===== src/rtl/mem_arbiter_pkg.sv =====
// Shared encodings for the two-port SRAM arbiter.
// Covers the FSM states, data-port commands, grant identifiers and the WE pulse counter width.
package mem_arbiter_pkg;

  typedef enum logic [2:0] {
    ST_IDLE     = 3'd0,
    ST_RD       = 3'd1,
    ST_WR_SETUP = 3'd2,
    ST_WR_PULSE = 3'd3,
    ST_WR_HOLD  = 3'd4
  } arbState_e;

  typedef enum logic [1:0] {
    CTRL_IDLE = 2'b00,
    CTRL_RD   = 2'b01,
    CTRL_WR   = 2'b10,
    CTRL_RSVD = 2'b11
  } aCtrl_e;

  typedef enum logic {
    GRANT_A = 1'b0,
    GRANT_B = 1'b1
  } grant_e;

  localparam int CNT_W = 4;

  // Only read and write are real requests; the reserved code behaves like idle.
  function automatic logic isAccess(input logic [1:0] ctrl);
    return (ctrl == CTRL_RD) || (ctrl == CTRL_WR);
  endfunction

endpackage


===== src/rtl/mem_arbiter_we_pulse_timer.sv =====
// Down-counter that times the SRAM write-enable pulse.
// It loads a preset, decrements to zero and then holds there.
module we_pulse_timer
  import mem_arbiter_pkg::*;
(
  input  logic             clk,
  input  logic             rst,
  input  logic             load,
  input  logic [CNT_W-1:0] loadVal,
  input  logic             dec,
  output logic             zero
);

  logic [CNT_W-1:0] count;

  always_ff @(posedge clk or negedge rst) begin
    if (!rst) begin
      count <= '0;
    end else if (load) begin
      count <= loadVal;
    end else if (dec && (count != '0)) begin
      count <= count - 1'b1;
    end
  end

  assign zero = (count == '0);

endmodule


===== src/rtl/mem_arbiter.sv =====
// Arbitrates a CPU data port (A) and an instruction-fetch port (B) onto one asynchronous SRAM.
// Every SRAM strobe and the pad drive enable come straight from flops.
module mem_arbiter
  import mem_arbiter_pkg::*;
#(
  parameter int ADDR_W    = 16,
  parameter int DATA_W    = 16,
  parameter int WE_CYCLES = 1
) (
  input  logic              clk,
  input  logic              rst,
  input  logic [1:0]        a_ctrl,
  input  logic [ADDR_W-1:0] a_addr,
  input  logic [DATA_W-1:0] a_wdata,
  output logic [DATA_W-1:0] a_rdata,
  output logic              a_done,
  input  logic              b_req,
  input  logic [ADDR_W-1:0] b_addr,
  output logic [DATA_W-1:0] b_rdata,
  output logic              b_done,
  output logic              busy,
  output logic [ADDR_W-1:0] ram_addr,
  output logic [DATA_W-1:0] ram_dout,
  input  logic [DATA_W-1:0] ram_din,
  output logic              ram_drive,
  output logic              ram_ce_n,
  output logic              ram_oe_n,
  output logic              ram_we_n,
  output arbState_e         dbgState
);

  localparam logic [CNT_W-1:0] WE_LOAD = CNT_W'(WE_CYCLES - 1);

  // Handshake: a request (a_ctrl read/write, or b_req) is taken only on an edge
  // where the FSM is IDLE and that port wins arbitration; the request may then be
  // dropped. Completion is a single-cycle a_done/b_done; rdata stays valid until
  // the next completion on the same port.

  arbState_e state, stateNext;
  grant_e    lastGrant, curPort;
  logic      aReq;
  logic      grantA, grantB;
  logic      timerLoad, timerDec, timerZero;

  assign aReq = isAccess(a_ctrl);

  always_ff @(posedge clk or negedge rst) begin
    if (!rst) begin
      state <= ST_IDLE;
    end else begin
      state <= stateNext;
    end
  end

  always_comb begin
    stateNext = state;
    grantA    = 1'b0;
    grantB    = 1'b0;
    timerLoad = 1'b0;
    timerDec  = 1'b0;
    unique case (state)
      ST_IDLE: begin
        // B takes the slot when A is absent or A was served last, so neither port starves.
        if (b_req && (!aReq || (lastGrant == GRANT_A))) begin
          grantB    = 1'b1;
          stateNext = ST_RD;
        end else if (aReq) begin
          grantA    = 1'b1;
          stateNext = (a_ctrl == CTRL_WR) ? ST_WR_SETUP : ST_RD;
        end
      end
      ST_RD:       stateNext = ST_IDLE;
      ST_WR_SETUP: begin
        timerLoad = 1'b1;
        stateNext = ST_WR_PULSE;
      end
      ST_WR_PULSE: begin
        if (timerZero) begin
          stateNext = ST_WR_HOLD;
        end else begin
          timerDec = 1'b1;
        end
      end
      ST_WR_HOLD:  stateNext = ST_IDLE;
      default:     stateNext = ST_IDLE;
    endcase
  end

  we_pulse_timer u_weTimer (
    .clk     (clk),
    .rst     (rst),
    .load    (timerLoad),
    .loadVal (WE_LOAD),
    .dec     (timerDec),
    .zero    (timerZero)
  );

  // Strobes are registered from the next state so they line up with the state they describe.
  always_ff @(posedge clk or negedge rst) begin
    if (!rst) begin
      ram_ce_n  <= 1'b1;
      ram_oe_n  <= 1'b1;
      ram_we_n  <= 1'b1;
      ram_drive <= 1'b0;
    end else begin
      ram_ce_n  <= (stateNext == ST_IDLE);
      ram_oe_n  <= (stateNext != ST_RD);
      ram_we_n  <= (stateNext != ST_WR_PULSE);
      ram_drive <= (stateNext inside {ST_WR_SETUP, ST_WR_PULSE, ST_WR_HOLD});
    end
  end

  always_ff @(posedge clk or negedge rst) begin
    if (!rst) begin
      ram_addr  <= '0;
      ram_dout  <= '0;
      lastGrant <= GRANT_B;
      curPort   <= GRANT_A;
    end else if (grantA) begin
      ram_addr  <= a_addr;
      lastGrant <= GRANT_A;
      curPort   <= GRANT_A;
      if (a_ctrl == CTRL_WR) begin
        ram_dout <= a_wdata;
      end
    end else if (grantB) begin
      ram_addr  <= b_addr;
      lastGrant <= GRANT_B;
      curPort   <= GRANT_B;
    end
  end

  always_ff @(posedge clk or negedge rst) begin
    if (!rst) begin
      a_rdata <= '0;
      b_rdata <= '0;
      a_done  <= 1'b0;
      b_done  <= 1'b0;
    end else begin
      a_done <= 1'b0;
      b_done <= 1'b0;
      if (state == ST_RD) begin
        if (curPort == GRANT_A) begin
          a_rdata <= ram_din;
          a_done  <= 1'b1;
        end else begin
          b_rdata <= ram_din;
          b_done  <= 1'b1;
        end
      end
      if (state == ST_WR_HOLD) begin
        a_done <= 1'b1;
      end
    end
  end

  assign busy     = (state != ST_IDLE);
  assign dbgState = state;

endmodule


===== config.mk =====
export PLATFORM = asap7
export DESIGN_NAME = mem_arbiter
export DESIGN_NICKNAME = d
export VERILOG_FILES = /design/src/rtl/mem_arbiter_pkg.sv /design/src/rtl/mem_arbiter_we_pulse_timer.sv /design/src/rtl/mem_arbiter.sv
export SDC_FILE = /design/constraint.sdc
export NUM_CORES = 1
export LEC_CHECK = 0
export ABC_AREA = 1
export ABC_CLOCK_PERIOD_IN_PS = 569
export BUFFER_PORTS_ARGS = -buffer_cell BUFx4_ASAP7_75t_R
export CORE_MARGIN = 1
export CORE_UTILIZATION = 50
export CORNER = BC
export DETAILED_ROUTE_END_ITERATION = 8
export PLACE_DENSITY = 0.81
export SLEW_MARGIN = 20
export SYNTH_ARGS = -nofsm -noshare
export SYNTH_HDL_FRONTEND = slang
export SYNTH_SLANG_ARGS = --single-unit
export TNS_END_PERCENT = 30

===== constraint.sdc =====
# times in ps, capacitances in fF
create_clock -name clk -period 569 [get_ports clk]
set_clock_uncertainty 15 [all_clocks]
set_input_delay 56.9 -clock clk [delete_from_list [all_inputs] [get_ports clk]]
set_output_delay 56.9 -clock clk [all_outputs]
set_load 1 [all_outputs]

==> flow_summary.json, run 1 <==
{
  "synth.most_common_cell": "INVx1",
  "cts_max_level": 3,
  "clock_tree.root_cell": "BUFx4",
  "fp.dieArea_um2": 162,
  "drtPass1Iterations": 2,
  "numPortBuffers": 142,
  "synth_area_um2": 57.5,
  "synth_top_area_share": 0.521,
  "final_antenna_net_count": 0,
  "die_y_um": 12.7,
  "track_usage": 0.0902,
  "clock_latency_ps": 47,
  "drc": 0,
  "drtIter0Drc": 86,
  "outcome": "finished, final reports clean",
  "ios": 143,
  "cp_data_arrival_time_ps": 289,
  "worst_slack_ps": 297,
  "cts_buffers": 9,
  "dieWidth_um": 12.7,
  "end_kind": "flop",
  "grt_pass1_vias": 3976,
  "synth-seq-area-share": 0.521,
  "fin_tns_setup_ps": 0,
  "hpwl_um": 902,
  "grt_setup_unrepaired": "false",
  "cts_tree": "built",
  "synth_seq_cells": 79,
  "wl_per_cell_um": 1.61,
  "p_leak_nw": 38.3,
  "clk_transition_reported_paths_ps": 19,
  "ctsResizeCount": 0,
  "r2r-end": "ram_addr[6]$_DFFE_PN0P_",
  "worstMarginPinSlew_ps": 217,
  "initial_core_util": 0.510,
  "gp_congestion": 0.524,
  "timing.final.crit_share": 0.477,
  "synth_area_per_cell_um2": 0.141,
  "crit_path_start_kind": "flop",
  "drv_cap": 0,
  "synth.distinct_cells": 24,
  "postSynthCellCount": 408,
  "ir_worst_vdd_uv": 6690,
  "layout.nets": 695,
  "postCtsSetupRepairBufs": 0,
  "r2r_slack_ps": 297,
  "final_cell_area_um2": 78.5,
  "path_class": "reg2reg",
  "core_area_um2": 113,
  "ys_top_cells_by_count": "95 x INVx1, 79 x DFFASRHQNx1, 52 x NOR2x1, 51 x AO21x1, 41 x NAND2x1",
  "finalHoldViolCount": 0,
  "max_freq_mhz": 3680,
  "place_area_um2": 76.5,
  "hold_buffers": 0,
  "vias": 3993,
  "critPathMaxFanout": 18,
  "pre_cts_ws_ps": 267,
  "diodes": 0,
  "async_flop_share": 1.00,
  "synthToLayoutAreaGrowth_pct": 36.6,
  "overflow": 0,
  "r2r_cells": 5,
  "power_density_mw_per_mm2": 15100,
  "rows": 39,
  "rr_startpoint": "lastGrant$_DFFE_PN1P_",
  "synthTopCellsByArea": "DFFASRHQNx1 52%, NOR2x1 7.9%, AO21x1 7.8%, INVx1 7.2%, NAND2x1 6.2%",
  "period_minus_slack_ps": 272,
  "viasPerCell": 5.63,
  "final_layout_size_suffix_gt1_frac": 0.325,
  "cts_sinks": 79,
  "slew_headroom": 0.321,
  "synth_warnings": 1,
  "fillers": 626,
  "finalMaxSlewViolations": 0,
  "cts.path.max_buffers": 2,
  "power_mw": 1.19,
  "synth_area_leader_cell": "DFFASRHQNx1",
  "yosys_most_used_dff": "DFFASRHQNx1",
  "cp.required_ps": 586,
  "finalWirelength_um": 1140,
  "hold_class": "in2async",
  "grt_pass1_wl_um": 1900,
  "grt_max_degree": 80,
  "setup_viol": 0
}
## cell families (layout without fill, tap and decap cells)
| kind of cell | count (synthesis) | count (layout) | share of synthesized area |
|---|---|---|---|
| simple gates | 149 | 149 | 0.267 |
| buf+inv | 112 | 257 | 0.0987 |
| flops | 79 | 79 | 0.521 |
| compound gates | 65 | 65 | 0.107 |
| xor+xnor | 2 | 2 | 0.00584 |
| other cells | 1 | 79 | 0.000761 |
## final cells by class
cell class                 instances  area (um^2)  share of cell area
clock inverter                     3        0.262             0.00334
sequential                        79         29.9               0.382
timing repair buffer             144         14.7               0.188
tie                               79         3.46              0.0440
inverter                          97         4.29              0.0546
clock buffer                      13         1.74              0.0221
multi-input combinational        216         21.8               0.278
tap                               78         2.27              0.0290
## worst max-delay path by stage
| stage | start | to | slack [ps] | depth (start not counted) |
|---|---|---|---|---|
| 4_1_cts | lastGrant$_DFFE_PN1P_ | ram_addr[6]$_DFFE_PN0P_ | 298 | 5 |
| 3_5_place_dp | a_ctrl[1] | ram_addr[6]$_DFFE_PN0P_ | 267 | 6 |
| 2_1_floorplan | a_ctrl[0] | ram_addr[10]$_DFFE_PN0P_ | 357 | 7 |
| 5_1_grt | lastGrant$_DFFE_PN1P_ | ram_addr[6]$_DFFE_PN0P_ | 287 | 5 |
| 3_3_place_gp | a_ctrl[1] | curPort$_DFFE_PN0P_ | 234 | 5 |
| 6_report | lastGrant$_DFFE_PN1P_ | ram_addr[6]$_DFFE_PN0P_ | 297 | 5 |
## worst max-delay path, stage by stage (launching register included)
cell and delay (ps):
DFFASRHQNx1 51, INVx1 15, AOI21x1 42, OAI21x1 98, NAND2x1 15, NAND2x1 15
## layout by cell type, fill, tap and decap left out, drive strengths merged
cell,n
AND2,19
AND3,4
AO21,53
AOI21,4
AOI211,2
BUF,157
DFFASRHQN,79
INV,100
NAND2,57
NAND3,17
NOR2,52
OA21,4
OAI21,2
TIEHI,79
XNOR2,1
XOR2,1
## registers in the layout, summed over array words and instances (netlist names)
signal	cells
a_done	1
a_rdata	16
b_done	1
b_rdata	16
curPort	1
dbgState	3
lastGrant	1
ram_addr	16
ram_ce_n	1
ram_dout	16
ram_drive	1
ram_oe_n	1
ram_we_n	1
u_weTimer.count	4
## through the flow
step | utilization | hold WS (ps) | instances
2_1_floorplan | - | 16.1 | 486
3_3_place_gp | 0.678 | 20.4 | 692
3_5_place_dp | 0.679 | 21.0 | 693
4_1_cts | 0.697 | 10.2 | 709
5_1_grt | 0.697 | 7.99 | 709
6_report | 0.697 | 8.35 | 709
## metal layers
layer	GRT usage	part of all wire	wire (um)
M3	0.165	0.46	525
M4	0.0469	0.14	165
M2	0.202	0.35	397
M6	0	0	0
M7	0	0	0
M5	0.0361	0.046	52
## power by group
group	switching [mW]	internal (mW)
logic	0.293	0.332
clock network	0.0742	0.0805
registers	0.0526	0.356
total	0.420	0.768
Note: power is estimated with default switching activity, not from simulation.
==> inputs of run 2 (changes only) <==
--- a/config.mk
+++ b/config.mk
@@ -6,7 +6,7 @@
 export NUM_CORES = 1
 export LEC_CHECK = 0
 export ABC_AREA = 1
-export ABC_CLOCK_PERIOD_IN_PS = 569
+export ABC_CLOCK_PERIOD_IN_PS = 281
 export BUFFER_PORTS_ARGS = -buffer_cell BUFx4_ASAP7_75t_R
 export CORE_MARGIN = 1
 export CORE_UTILIZATION = 50
==> constraint.sdc (replaced) <==
# times in ps, capacitances in fF
create_clock -name clk -period 281 [get_ports clk]
set_clock_uncertainty 15 [all_clocks]
set_input_delay 28.1 -clock clk [delete_from_list [all_inputs] [get_ports clk]]
set_output_delay 28.1 -clock clk [all_outputs]
set_load 1 [all_outputs]
==> run 2 against run 1 <==
  * Combinational power rose by 110%
  * First-iteration DRC count rose by 19%
  * Utilization rose by 5.9 points
  * Routed wire length rose by 11%
  * Total power rose by 110%
  * Register-to-register slack got worse by 270 ps
  * Sequential share of layout area fell by 3.0 points
  * Critical path depth fell by 1
  * Non-clock buffer count rose by 91
  * Critical endpoint is now lastGrant$_DFFE_PN1P_
==> flow_summary.json, run 2 (synthesized netlist as in run 1, its figures left out) <==
{
  "outcome": "finished, final reports clean",
  "fin_tns_setup_ps": 0,
  "period_minus_slack_ps": 256,
  "end_kind": "flop",
  "ir_worst_vdd_uv": 12900,
  "final_layout_size_suffix_gt1_frac": 0.410,
  "viasPerCell": 5.53,
  "hpwl_um": 889,
  "track_usage": 0.0992,
  "final_cell_mix": "151 x BUFx4, 95 x INVx1, 87 x BUFx2",
  "drv_cap": 0,
  "timing.final.crit_share": 0.912,
  "drtIter0Drc": 102,
  "diodes": 0,
  "dieWidth_um": 12.7,
  "hold_buffers": 87,
  "rows": 39,
  "max_freq_mhz": 3900,
  "numPortBuffers": 142,
  "p_leak_nw": 43.0,
  "finalMaxSlewViolations": 0,
  "power_density_mw_per_mm2": 28800,
  "grt_pass1_wl_um": 2080,
  "wl_per_cell_um": 1.59,
  "drtPass1Iterations": 3,
  "cts_buffers": 9,
  "setup_viol": 0,
  "routed.top_layer": "M5",
  "critPathMaxFanout": 19,
  "cts.path.max_buffers": 2,
  "clk_transition_reported_paths_ps": 19,
  "crit_path_start_kind": "flop",
  "grt_pass1_vias": 4389,
  "m4_length_um": 170,
  "synthToLayoutAreaGrowth_pct": 48.1,
  "finalWirelength_um": 1270,
  "cp.required_ps": 309,
  "hold_class": "in2reg",
  "slew_headroom": 0.409,
  "clock_tree.root_cell": "BUFx4",
  "vias": 4425,
  "postCtsSetupRepairBufs": 0,
  "cts_tree": "built",
  "die_y_um": 12.7,
  "initial_core_util": 0.510,
  "routedLengthm2_um": 432,
  "drc": 0,
  "cp_data_arrival_time_ps": 284,
  "ios": 143,
  "grt_setup_unrepaired": "false",
  "worstMarginPinSlew_ps": 189,
  "fp.dieArea_um2": 162,
  "final_antenna_net_count": 0,
  "clock_latency_ps": 47,
  "m3WireLength_um": 619,
  "worst_slack_ps": 24.6,
  "overflow": 0,
  "gp_congestion": 0.527,
  "cts_max_level": 3,
  "core_area_um2": 113,
  "finalHoldViolCount": 0,
  "path_class": "reg2reg",
  "final_common_cell": "BUFx4",
  "pre_cts_ws_ps": 27.5,
  "cts_sinks": 79,
  "ctsResizeCount": 0,
  "layout.nets": 786,
  "grt_max_degree": 45
}
-- run 2: cell count changes in the layout (fill, tap and decap cells not counted) --
cell and delta:
BUFx6f -1, BUFx3 +5, BUFx2 +87
-- run 2: worst paths after layout --
path,start,to,slack (ps),depth (start not counted)
setup / recovery,dbgState[2]$_DFF_PN0_,lastGrant$_DFFE_PN1P_,25,4
hold / removal,a_ctrl[0],ram_oe_n$_DFF_PN1_,4,5
setup reg to reg,dbgState[2]$_DFF_PN0_,lastGrant$_DFFE_PN1P_,25,4
hold reg to reg,u_weTimer.count[3]$_DFFE_PN0P_,u_weTimer.count[3]$_DFFE_PN0P_,22,1
max in group asynchronous,rst,ram_addr[11]$_DFFE_PN0P_,171,5
min in group asynchronous,rst,ram_we_n$_DFF_PN1_,17,5
-- run 2: where the power goes --
part	switching, mW	internal (mW)	total (mW)
Sequential	0.108	0.720	0.828
Clock	0.152	0.163	0.315
Combinational	0.610	0.696	1.31
Total	0.870	1.58	2.45
-- run 2: layout make-up --
class	instances	area, um^2
sequential	79	29.9
inverter	97	4.29
tap	78	2.27
timing repair buffer	235	21.4
tie	79	3.46
clock buffer	13	1.74
multi-input combinational	216	21.8
fill	533	27.5
clock inverter	3	0.262
-- run 2: critical path, stage by stage (launching register included) --
cell	delay, ps
DFFASRHQNx1	59
NAND3x2	16
INVx3	30
OAI21x1	82
AO21x2	42
-- run 2: metrics by stage --
stage	total power, mW	std cells	instance area [um^2]	util	hold WS (ps)
after floorplan	1.65	486	60.9	-	-12.7
after global placement	2.08	697	76.8	0.682	21.4
after detailed placement	2.10	697	76.8	0.682	21.5
after CTS	2.46	800	85.1	0.756	3.14
after global routing	2.54	800	85.1	0.756	2.68
final	2.45	800	85.1	0.756	3.68
-- run 2: per-layer routing --
layer / up-vias / GRT usage
M7: - / 0
M6: 0 / 0
M5: 0 / 0.0303
M4: 71 / 0.0542
M3: 325 / 0.195
M2: 2291 / 0.212
M1: 1738 / -
==> inputs of run 3 (changes only) <==
--- a/config.mk
+++ b/config.mk
@@ -5,15 +5,14 @@
 export SDC_FILE = /design/constraint.sdc
 export NUM_CORES = 1
 export LEC_CHECK = 0
-export ABC_AREA = 1
 export ABC_CLOCK_PERIOD_IN_PS = 281
 export BUFFER_PORTS_ARGS = -buffer_cell BUFx4_ASAP7_75t_R
 export CORE_MARGIN = 1
 export CORE_UTILIZATION = 50
 export CORNER = BC
 export DETAILED_ROUTE_END_ITERATION = 8
-export PLACE_DENSITY = 0.81
-export SLEW_MARGIN = 20
+export PLACE_DENSITY = 0.82
+export SLEW_MARGIN = 10
 export SYNTH_ARGS = -nofsm -noshare
 export SYNTH_HDL_FRONTEND = slang
 export SYNTH_SLANG_ARGS = --single-unit
==> run 3 against run 2 <==
  * Hold slack lost 0.77 ps
  * Critical endpoint is now dbgState[0]
  * First-iteration DRC count shrank 24%
  * Final area shrank 6.0%
  * Critical path type is now reg2out
==> flow_summary.json, run 3 <==
{
  "final_common_cell": "BUFx4",
  "finalMaxSlewViolations": 0,
  "final_cell_mix": "142 x BUFx4, 115 x BUFx2, 82 x INVx1",
  "setup_viol": 0,
  "critPathMaxFanout": 14,
  "synth_area_um2": 52.7,
  "ys_top_cells_by_count": "82 x INVx1, 79 x DFFASRHQNx1, 32 x AO21x1",
  "numPortBuffers": 142,
  "pre_cts_ws_ps": 66.9,
  "clk_transition_reported_paths_ps": 27,
  "viasPerCell": 6.31,
  "outcome": "finished, final reports clean",
  "wl_per_cell_um": 1.84,
  "end_kind": "primary output",
  "synthTopCellsByArea": "DFFASRHQNx1 57%, INVx1 6.8%, AO21x1 5.3%, OA222x2 5.3%, OR5x1 3.8%",
  "grt_pass1_vias": 4416,
  "synth-seq-area-share": 0.568,
  "yosys_most_used_dff": "DFFASRHQNx1",
  "hpwl_um": 883,
  "diodes": 0,
  "fillers": 452,
  "hp-start": "ram_din[3]",
  "min_path_cells": 4,
  "crit_path_start_kind": "flop",
  "hold_buffers": 90,
  "finalWirelength_um": 1360,
  "finalHoldViolCount": 0,
  "fin_tns_setup_ps": 0,
  "ir_worst_vdd_uv": 10800,
  "core_area_um2": 102,
  "fp.dieArea_um2": 151,
  "synth_warnings": 1,
  "cts_max_level": 3,
  "track_usage": 0.109,
  "grt_max_degree": 56,
  "grt_setup_unrepaired": "false",
  "r2r-end": "ram_addr[8]$_DFFE_PN0P_",
  "rows": 37,
  "r2r_cells": 5,
  "overflow": 0,
  "cts_sinks": 79,
  "cts_tree": "built",
  "final_antenna_net_count": 0,
  "synth_area_per_cell_um2": 0.155,
  "p_leak_nw": 38.6,
  "cts_buffers": 9,
  "clock_tree.root_cell": "BUFx2",
  "die_y_um": 12.3,
  "cts.path.max_buffers": 2,
  "ios": 143,
  "cp_data_arrival_time_ps": 212,
  "drtIter0Drc": 78,
  "hold_class": "in2reg",
  "initial_core_util": 0.517,
  "worstMarginPinSlew_ps": 188,
  "ctsResizeCount": 0,
  "layout.nets": 728,
  "postCtsSetupRepairBufs": 0,
  "power_density_mw_per_mm2": 29000,
  "worst_slack_ps": 25.7,
  "async_flop_share": 1.00,
  "period_minus_slack_ps": 255,
  "gp_congestion": 0.539,
  "synth_seq_cells": 79,
  "synthToLayoutAreaGrowth_pct": 51.8,
  "path_class": "reg2out",
  "dieWidth_um": 12.3,
  "slew_headroom": 0.413,
  "rr_startpoint": "dbgState[0]$_DFF_PN0_",
  "holdPathEnd": "b_rdata[3]$_DFFE_PN0P_",
  "timing.final.crit_share": 0.908,
  "synth_top_area_share": 0.568,
  "postSynthCellCount": 341,
  "grt_pass1_wl_um": 2110,
  "cp.required_ps": 238,
  "max_freq_mhz": 3920,
  "drv_cap": 0,
  "drtPass1Iterations": 3,
  "vias": 4656,
  "drc": 0,
  "clock_latency_ps": 48,
  "r2r_slack_ps": 47,
  "synth_area_leader_cell": "DFFASRHQNx1",
  "synth.distinct_cells": 30,
  "synth.most_common_cell": "INVx1",
  "final_layout_size_suffix_gt1_frac": 0.476
}
[run 3: layout make-up]
cell class	instances	area, um^2	share of cell area
clock inverters	4	0.321	0.00401
inverters	83	3.69	0.0461
tie cells	79	3.46	0.0432
repair buffers	253	22.7	0.283
well taps	74	2.16	0.0270
multi-input cells	154	16.5	0.207
flip-flops and latches	79	29.9	0.374
clock buffers	12	1.24	0.0155
[run 3: kinds of logic after synthesis]
kind of cell,count (synthesis),synth area share
buf+inv,107,0.117
xor+xnor,1,0.00332
other cells,1,0.000830
flops,79,0.568
simple gates,76,0.144
compound gates,77,0.167
[run 3: worst max-delay path by stage]
stage	startpoint	to
2_1_floorplan	dbgState[0]$_DFF_PN0_	ram_addr[10]$_DFFE_PN0P_
3_3_place_gp	dbgState[0]$_DFF_PN0_	ram_addr[13]$_DFFE_PN0P_
3_5_place_dp	dbgState[0]$_DFF_PN0_	ram_addr[12]$_DFFE_PN0P_
4_1_cts	dbgState[0]$_DFF_PN0_	dbgState[0]
5_1_grt	dbgState[0]$_DFF_PN0_	dbgState[0]
6_report	dbgState[0]$_DFF_PN0_	dbgState[0]
[run 3: report_power, final]
part           total [mW]  switching [mW]  leakage [nW]  internal (mW)
clock network       0.256           0.149          1.15          0.107
logic                1.26           0.540          28.2          0.718
registers           0.805          0.0908          9.24          0.714
[run 3: layer usage]
layer  track usage  share of wire  vias up  routed length (um)
M1               -              -     1721                   -
M2           0.229           0.32     2480                 436
M3           0.222           0.49      374                 673
M4          0.0449           0.13       81                 177
M5          0.0410          0.054        0                  74
M6               0              0        0                   0
M7               0              0        -                   0
[run 3: stage by stage]
step | cells | cell area [um^2] | util | hold slack (ps) | power (mW)
after floorplan | 419 | 56.1 | - | -12.7 | 1.59
after global placement | 616 | 70.7 | 0.694 | 24.9 | 1.96
after detailed placement | 616 | 70.7 | 0.694 | 25.9 | 1.97
after CTS | 722 | 78.8 | 0.773 | 0.0632 | 2.31
after global routing | 738 | 80.0 | 0.785 | 0.353 | 2.40
final | 738 | 80.0 | 0.785 | 2.91 | 2.32
[run 3: worst max-delay path, stage by stage, from the launching register on]
cell and delay (ps):
DFFASRHQNx1 70, INVx1 40, BUFx3 30, BUFx4 23
